--- config.mk ---
export PLATFORM = ihp-sg13g2
export DESIGN_NAME = alu_ctrl_seq
export DESIGN_NICKNAME = d
export VERILOG_FILES = /design/src/rtl/alu_ctrl_pkg.sv /design/src/rtl/alu_funct_decode.sv /design/src/rtl/alu_ctrl_seq.sv
export SDC_FILE = /design/constraint.sdc
export NUM_CORES = 1
export LEC_CHECK = 0
export BUFFER_PORTS_ARGS = -buffer_cell sg13g2_buf_2
export CAP_MARGIN = 20
export CORE_AREA = 24 24 87 90
export DETAILED_ROUTE_END_ITERATION = 6
export DIE_AREA = 0 0 111 114
export HOLD_SLACK_MARGIN = 0.1
export PLACE_DENSITY_LB_ADDON = 0.08
export SYNTH_ARGS = -nofsm -noshare
export SYNTH_HDL_FRONTEND = slang
export SYNTH_SLANG_ARGS = --single-unit
--- constraint.sdc ---
create_clock -name clk -period 2.3 [get_ports clk]
set_clock_uncertainty 0.1 [all_clocks]
set_input_delay 0.345 -clock clk [delete_from_list [all_inputs] [get_ports clk]]
set_output_delay 0.345 -clock clk [all_outputs]
set_load 0.02 [all_outputs]
--- src/rtl/alu_ctrl_pkg.sv ---
// rtl/alu_ctrl_pkg.sv - ALU control encodings, funct codes, op classes and FSM states
// Optional illegal-funct trapping is enabled by ALU_CTRL_ILLEGAL_TRAP_EN.
package alu_ctrl_pkg;

  localparam logic [2:0] ALU_ADD = 3'b000;
  localparam logic [2:0] ALU_SUB = 3'b001;
  localparam logic [2:0] ALU_AND = 3'b010;
  localparam logic [2:0] ALU_OR  = 3'b011;
  localparam logic [2:0] ALU_XOR = 3'b100;
  localparam logic [2:0] ALU_SLL = 3'b101;
  localparam logic [2:0] ALU_SRL = 3'b110;
  localparam logic [2:0] ALU_SLT = 3'b111;

  localparam logic [3:0] FUNCT_ADD = 4'b0000;
  localparam logic [3:0] FUNCT_SUB = 4'b0001;
  localparam logic [3:0] FUNCT_AND = 4'b0010;
  localparam logic [3:0] FUNCT_OR  = 4'b0011;
  localparam logic [3:0] FUNCT_XOR = 4'b0100;
  localparam logic [3:0] FUNCT_SLL = 4'b0101;
  localparam logic [3:0] FUNCT_SRL = 4'b0110;
  localparam logic [3:0] FUNCT_SLT = 4'b0111;
  localparam logic [3:0] FUNCT_MUL = 4'b1000;

  localparam logic [1:0] OP_FUNCT = 2'd0;
  localparam logic [1:0] OP_ADD   = 2'd1;
  localparam logic [1:0] OP_SUB   = 2'd2;
  localparam logic [1:0] OP_SLT   = 2'd3;

`ifdef ALU_CTRL_ILLEGAL_TRAP_EN
  localparam bit TRAP_EN = 1'b1;
`else
  localparam bit TRAP_EN = 1'b0;
`endif

  typedef enum logic [1:0] {
    S_IDLE = 2'd0,
    S_FULL = 2'd1,
    S_MUL  = 2'd2
  } state_e;

endpackage

--- src/rtl/alu_funct_decode.sv ---
// rtl/alu_funct_decode.sv - combinational (alu_op, funct) to (ctrl, is_mul, illegal) map
// Illegal reporting depends on ALU_CTRL_ILLEGAL_TRAP_EN (via alu_ctrl_pkg::TRAP_EN).
module alu_funct_decode
  import alu_ctrl_pkg::*;
#(
  parameter int OPW   = 2,
  parameter int FUNCW = 4
) (
  input  logic [OPW-1:0]   alu_op,
  input  logic [FUNCW-1:0] funct,
  output logic [2:0]       ctrl,
  output logic             is_mul,
  output logic             illegal
);

  logic [1:0] op_cls;
  logic [3:0] f_lo;
  logic       f_hi_nz;
  logic       bad;

  always_comb begin
    op_cls  = 2'(alu_op);
    f_lo    = funct[3:0];
    f_hi_nz = (funct >> 4) != '0;
    ctrl    = ALU_ADD;
    is_mul  = 1'b0;
    bad     = 1'b0;
    case (op_cls)
      OP_ADD: ctrl = ALU_ADD;
      OP_SUB: ctrl = ALU_SUB;
      OP_SLT: ctrl = ALU_SLT;
      default: begin
        if (f_hi_nz) begin
          bad = 1'b1;
        end else begin
          case (f_lo)
            FUNCT_ADD: ctrl = ALU_ADD;
            FUNCT_SUB: ctrl = ALU_SUB;
            FUNCT_AND: ctrl = ALU_AND;
            FUNCT_OR:  ctrl = ALU_OR;
            FUNCT_XOR: ctrl = ALU_XOR;
            FUNCT_SLL: ctrl = ALU_SLL;
            FUNCT_SRL: ctrl = ALU_SRL;
            FUNCT_SLT: ctrl = ALU_SLT;
            FUNCT_MUL: is_mul = 1'b1;
            default:   bad = 1'b1;
          endcase
        end
      end
    endcase
    // Undecodable beats always present ADD; only the flag differs by build.
    illegal = bad & TRAP_EN;
  end

endmodule

--- src/rtl/alu_ctrl_seq.sv ---
// rtl/alu_ctrl_seq.sv - registered, handshaked ALU control decoder with multiply stall
// Illegal-funct trap and sticky error are enabled by ALU_CTRL_ILLEGAL_TRAP_EN.
module alu_ctrl_seq
  import alu_ctrl_pkg::*;
#(
  parameter int OPW     = 2,
  parameter int FUNCW   = 4,
  parameter int CTRLW   = 3,
  parameter int MUL_LAT = 3
) (
  input  logic             clk,
  input  logic             rst_n,
  input  logic             in_valid,
  output logic             in_ready,
  input  logic [OPW-1:0]   in_alu_op,
  input  logic [FUNCW-1:0] in_funct,
  output logic             out_valid,
  input  logic             out_ready,
  output logic [CTRLW-1:0] out_ctrl,
  output logic             out_is_mul,
  output logic             out_illegal,
  output logic             mul_busy,
  output logic             err_sticky,
  input  logic             err_clr
);

  localparam int CNTW = (MUL_LAT > 1) ? $clog2(MUL_LAT) : 1;

  state_e          state, state_nxt;
  logic [CNTW-1:0] cnt, cnt_nxt;
  logic [2:0]      dec_ctrl;
  logic            dec_is_mul;
  logic            dec_illegal;
  logic            accept;

  alu_funct_decode #(
    .OPW   (OPW),
    .FUNCW (FUNCW)
  ) u_dec (
    .alu_op  (in_alu_op),
    .funct   (in_funct),
    .ctrl    (dec_ctrl),
    .is_mul  (dec_is_mul),
    .illegal (dec_illegal)
  );

  // in_ready depends only on state and out_ready, never on in_valid.
  assign in_ready  = (state == S_IDLE) || ((state == S_FULL) && out_ready);
  assign accept    = in_valid && in_ready;
  assign out_valid = (state == S_FULL);
  assign mul_busy  = (state == S_MUL);

  always_ff @(posedge clk or negedge rst_n) begin
    if (!rst_n) begin
      state <= S_IDLE;
      cnt   <= '0;
    end else begin
      state <= state_nxt;
      cnt   <= cnt_nxt;
    end
  end

  always_comb begin
    state_nxt = state;
    cnt_nxt   = cnt;
    case (state)
      S_IDLE, S_FULL: begin
        if (accept) begin
          if (dec_is_mul) begin
            state_nxt = S_MUL;
            cnt_nxt   = CNTW'(MUL_LAT - 1);
          end else begin
            state_nxt = S_FULL;
          end
        end else if (state == S_FULL && out_ready) begin
          state_nxt = S_IDLE;
        end
      end
      S_MUL: begin
        if (cnt == '0) state_nxt = S_FULL;
        else           cnt_nxt   = cnt - CNTW'(1);
      end
      default: state_nxt = S_IDLE;
    endcase
  end

  always_ff @(posedge clk or negedge rst_n) begin
    if (!rst_n) begin
      out_ctrl    <= '0;
      out_is_mul  <= 1'b0;
      out_illegal <= 1'b0;
      err_sticky  <= 1'b0;
    end else begin
      if (accept) begin
        out_ctrl    <= CTRLW'(dec_ctrl);
        out_is_mul  <= dec_is_mul;
        out_illegal <= dec_illegal;
      end
      // A new illegal accept outranks a same-cycle clear.
      err_sticky <= TRAP_EN && ((accept && dec_illegal) || (err_sticky && !err_clr));
    end
  end

endmodule

==> results of run 1 <==
-- where the power goes --
group | switching (W) | internal (W)
clock | 0.0000298 | 0.0000258
combinational | 0.0000269 | 0.0000236
sequential | 0.00000804 | 0.000208
-- layout make-up --
| type | count | area (sq um) | area share, % |
|---|---|---|---|
| Timing Repair Buffer | 16 | 145 | 15.4 |
| Multi-Input combinational cell | 32 | 337 | 35.8 |
| Tie cell | 2 | 14.5 | 1.54 |
| Clock buffer | 3 | 27.2 | 2.88 |
| Inverter | 5 | 27.2 | 2.88 |
| Sequential cell | 8 | 392 | 41.5 |
-- metal layers --
metal / share of wire (%) / routed length [um]
Metal5: 0 / 0
Metal4: 0.058 / 1
Metal3: 52 / 896
Metal2: 48 / 837
-- synth_stat cells --
cell,count,area share [%]
nand2b_1,2,2.3
nor2b_1,1,1.2
a21oi_1,2,2.3
nor3_1,1,1.2
or2_2,1,1.4
nand4_1,1,1.4
tielo,1,0.93
mux2_1,3,7.0
a22oi_1,1,1.4
buf_1,2,1.9
o21ai_1,8,9.3
or3_1,1,1.6
nor2_2,1,1.4
nor2_1,5,4.7
inv_1,5,3.5
nand2b_2,1,1.9
and4_1,1,1.9
a221oi_1,1,1.9
nand2_1,1,0.93
dfrbpq_1,8,50
nor2b_2,1,1.6
-- tightest hold or removal path, stage by stage (launching register included) --
cell and delay (ns):
dfrbpq_1 0.19, o21ai_1 0.04, o21ai_1 0.04
-- metrics by stage --
stage | area [sq um] | utilization, % | instances | hold slack [ns]
floorplan | 786 | - | 49 | 0.181
detailed placement | 916 | 24.1 | 63 | 0.198
CTS | 943 | 24.8 | 66 | 0.212
finish | 943 | 24.8 | 66 | 0.204
global placement | 916 | 24.1 | 63 | 0.197
global route | 943 | 24.8 | 66 | 0.238
-- cells by family after synthesis --
group                  count (synthesis)  share of synthesized area [%]
other                                  1                          0.932
AO/OA/AOI/OAI                         12                           14.9
flip-flops                             8                           50.4
multiplexers                           3                           6.99
AND/OR/NAND/NOR                       17                           21.4
buffers and inverters                  7                           5.36
-- worst max path at each step --
| stage | end | depth (start not counted) |
|---|---|---|
| floorplan | in_ready | 2 |
| global route | mul_busy | 3 |
| finish | mul_busy | 3 |
| CTS | in_ready | 3 |
| global placement | in_ready | 4 |
| detailed placement | in_ready | 4 |
-- state kept, by name, summed over array words and instances (netlist names) --
| name | cells |
|---|---|
| state | 2 |
| out_is_mul | 1 |
| cnt | 2 |
| out_ctrl | 3 |
==> metrics.txt, run 1 <==
HP Class=flip-flop to flip-flop; CTS resizes=0; gr busiest metal=Metal2; reg2reg setup slack=1.41 ns; Max-slew headroom=94.4%; RD Place Congestion=0.519; Final nets=79; I/O pins=20; Total Neg Setup Slack=0 ns; Starting Density=20.5%; CP Data Required Time=1.86 ns; Cell Area, Synth=778 sq um; worst reg2reg path endpoint=out_is_mul; number of diodes=0; DRC violations left=0; pre-CTS WS=1.16 ns; initial antenna violation count=0; commonest non-fill, non-tap cell in the layout=buf_2; share of cells above drive strength 1=34.8%; via count=381; commonest cells after routing, fill and taps aside=buf_2, o21ai_1, dfrbpq_1; Worst Reg2Reg Path Length in Cells=3; Site Rows=16; Hold Path End=out_ctrl[0]; max-fanout violation count=0; Slew @ Worst Pin=0.140 ns; critical path's top delay family=flip-flops; Max clock buf depth=2; total grt overflow=0; CP max stage delay=0.23 ns; fmax=875 MHz; FILL cells=285; Pleak=179 nW; vias in the first global route=406; post-DR wirelength/cell=26.3 um; outcome=complete, no violations; later-pin clock latency in the skew report=0.15 ns; clk slew on worst S/H paths=0.05 ns; CTS tree=built; Syn Inst Count=48; setup ws final=1.16 ns; die footprint=12700 sq um; Final Critical Period=1.14 ns; crit path from=state[1]; flops & latches, synth=8; Hold Crit Start=out_ctrl[0]; Synth Warn #=1; sequential share of the synthesized area=50.4%; Metal2 Use GR=5.01%; HPWL Detailed=1.42 mm; CP Data Arrival Time=0.70 ns; CTS buffer count=3; Buf+Inv Stages, Crit Path=2; Period Utilization, post-route=49.7%; grt Metal4 use=0%; DRT Pass-1 Iters=3; Slew Limit Fails=0; Crit Path Max Fanout=5; pwr dens=342 nW/um^2; syn_area_per_cell=16.2 sq um; CTS root buffer=buf_2; CP startpoint kind=flip-flop; Setup Viol. Count Final=0; synth unique cells=21; GRT Overall Usage=2.09%; Slowest cell on crit path=dfrbpq_1; first-pass GRT wire length=2.65 mm; WS Path Type=flip-flop to output pin; TritonCTS Sinks=8; Starting DRT DRC Count=18; hold path cells=2; Worst VDD drop=0.000675 V; CTS Hold Buffers Added=0; DRT antenna net count=0; Routed WL=1.74 mm; H-tree depth=1; synthesis-to-finish area growth=21.2%; Vias per Instance=5.77; final hold violation count=0; PortBufs=16; Power Total=0.000323 W; Worst Setup End Kind=output pin; Post-CTS Setup Repair Bufs=0; die width=111 um; Reg-to-Reg Start=state[1]; Metal3 usage=3.52%; Max-Cap Viols=0; tap cells=0; Die H=114 um; crit path cell chain=nand2b_1, inv_1, buf_2; largest net degree at the start of global routing=9; RSZ-0062 raised after global routing=false; core area=3800 sq um
Power figures use the tool's default switching activity.
==> inputs of run 2 (changes only) <==
==> constraint.sdc (replaced) <==
create_clock -name clk -period 0.9 [get_ports clk]
set_clock_uncertainty 0.1 [all_clocks]
set_input_delay 0.135 -clock clk [delete_from_list [all_inputs] [get_ports clk]]
set_output_delay 0.135 -clock clk [all_outputs]
set_load 0.02 [all_outputs]
==> run 2 against run 1 <==
Effect of this change: die area did not move; first-iteration DRC count rose by 83%; core utilization rose by 3.5 points; clock power rose by 150%; worst hold slack got worse by 0.099 ns; wire length rose by 4.1%; sequential share of layout area fell by 4.8 points; combinational power rose to 3.0 times the previous value; critical path type is now flip-flop to flip-flop; critical endpoint is now out_is_mul; largest power group unchanged.
==> metrics.txt, run 2 (synthesized netlist as in run 1, its figures left out) <==
outcome=complete, no violations; Buf+Inv Stages, Crit Path=1; HP Class=primary input to flip-flop; later-pin clock latency in the skew report=0.15 ns; final hold violation count=0; CP startpoint kind=flip-flop; critical path's top delay family=flip-flops; vias in the first global route=457; CTS root buffer=buf_2; Worst Reg2Reg Path Length in Cells=4; share of cells above drive strength 1=41.9%; clk slew on worst S/H paths=0.05 ns; DRT antenna net count=0; CP Data Required Time=0.84 ns; Worst Setup End Kind=flip-flop; Max-Cap Viols=0; H-tree depth=1; placed cell count=65; Top reg by flops=out_ctrl; initial antenna violation count=0; DRT Pass-1 Iters=2; Site Rows=16; Die H=114 um; Slowest cell on crit path=dfrbpq_2; GRT Overall Usage=2.18%; number of diodes=0; Metal2 Wirelength=868 um; largest net degree at the start of global routing=9; via count=415; DRC violations left=0; pwr dens=784 nW/um^2; reg2reg setup slack=0.05 ns; Max clock buf depth=2; CP Data Arrival Time=0.79 ns; total grt overflow=0; top flop regs=out_ctrl (3), cnt (2), state (2); setup ws final=0.0483 ns; Hold Path End=cnt[1]; Reg-to-Reg Start=state[0]; Util after Layout=28.3%; Pleak=175 nW; Starting Density=20.5%; pre-CTS WS=0.0518 ns; core area=3800 sq um; synthesis-to-finish area growth=38.2%; CP max stage delay=0.19 ns; commonest non-fill, non-tap cell in the layout=buf_2; hold path cells=3; RD Place Congestion=0.515; post-place instance area=931 sq um; Crit Path Max Fanout=5; tap cells=0; Final Critical Period=0.852 ns; RSZ-0062 raised after global routing=true; Metal4 Wirelength=13 um; CTS tree=built; Non-Filler Instances=74; area of the multi-input gates=350 sq um; max reg flops=3; PortBufs=16; post-DR wirelength/cell=24.4 um; Period Utilization, post-route=94.6%; HPWL Detailed=1.47 mm; first-pass GRT wire length=2.89 mm; FILL cells=270; Hold Crit Start=in_funct[3]; Slew @ Worst Pin=0.131 ns; commonest cells after routing, fill and taps aside=buf_2, o21ai_1, dfrbpq_1; Starting DRT DRC Count=33; Setup Viol. Count Final=0; crit path cell chain=nor2b_2, buf_8, nor2_2, mux2_1; die footprint=12700 sq um; Final nets=87; Max-slew headroom=94.8%; CTS buffer count=3; sequential cell area=396 sq um; Slew Limit Fails=0; Metal3 WL=925 um; TritonCTS Sinks=8; die width=111 um; Routed WL=1.81 mm; fmax=1170 MHz; Finished Cell Area=1080 sq um; max-fanout violation count=0; worst reg2reg path endpoint=out_is_mul; I/O pins=20; Vias per Instance=5.61; Power Total=0.000844 W; WS Path Type=flip-flop to flip-flop; Worst VDD drop=0.00309 V
## run 2: cell count changes in the layout (fill, tap and decap cells not counted), sizes merged
cell,change
buf,+7
dlygate4sd3,+1
## run 2: tightest hold or removal path, stage by stage
cell	delay [ns]
buf_2	0.07
nand4_1	0.06
o21ai_1	0.05
## run 2: power breakdown
part           internal [W]  switching (W)
Sequential         0.000534      0.0000223
Combinational     0.0000769      0.0000717
Clock             0.0000658      0.0000727
Total              0.000677       0.000167
## run 2: area by class of cell
cell class,instances,share of cell area [%]
inverters,5,2.70
tie cells,2,1.35
repair buffers,24,24.1
multi-input cells,32,32.5
clock buffers,3,2.53
flip-flops and latches,8,36.8
## run 2: metrics by stage
step	setup TNS [ns]	hold WS (ns)
finish	0	0.105
global route	-0.00585	0.110
CTS	0	0.102
detailed placement	0	0.201
global placement	0	0.197
floorplan	0	0.132
## run 2: what timing repair did
action,CTS,global route
pin swaps,0,2
gates resized for setup,2,7
hold buffers,1,0
setup endpoints to repair,2,6
setup buffers,1,4
hold endpoints to repair,1,0
## run 2: worst max-delay path by stage
stage,from,endpoint,slack (ns),cells after the start
2_1_floorplan,state[1],cnt[0],0.10,4
3_3_place_gp,in_alu_op[0],out_is_mul,0.06,4
3_5_place_dp,in_alu_op[0],out_is_mul,0.05,4
4_1_cts,state[0],out_ctrl[1],0.03,4
5_1_grt,state[0],out_is_mul,-0.006,4
6_report,state[0],out_is_mul,0.05,4
## run 2: metal layers
layer | track usage, % | part of all wire [%] | vias to the layer above
Metal5 | 0 | 0 | -
Metal4 | 0 | 0.72 | 0
Metal3 | 3.67 | 51 | 4
Metal2 | 5.24 | 48 | 191
Metal1 | - | - | 220
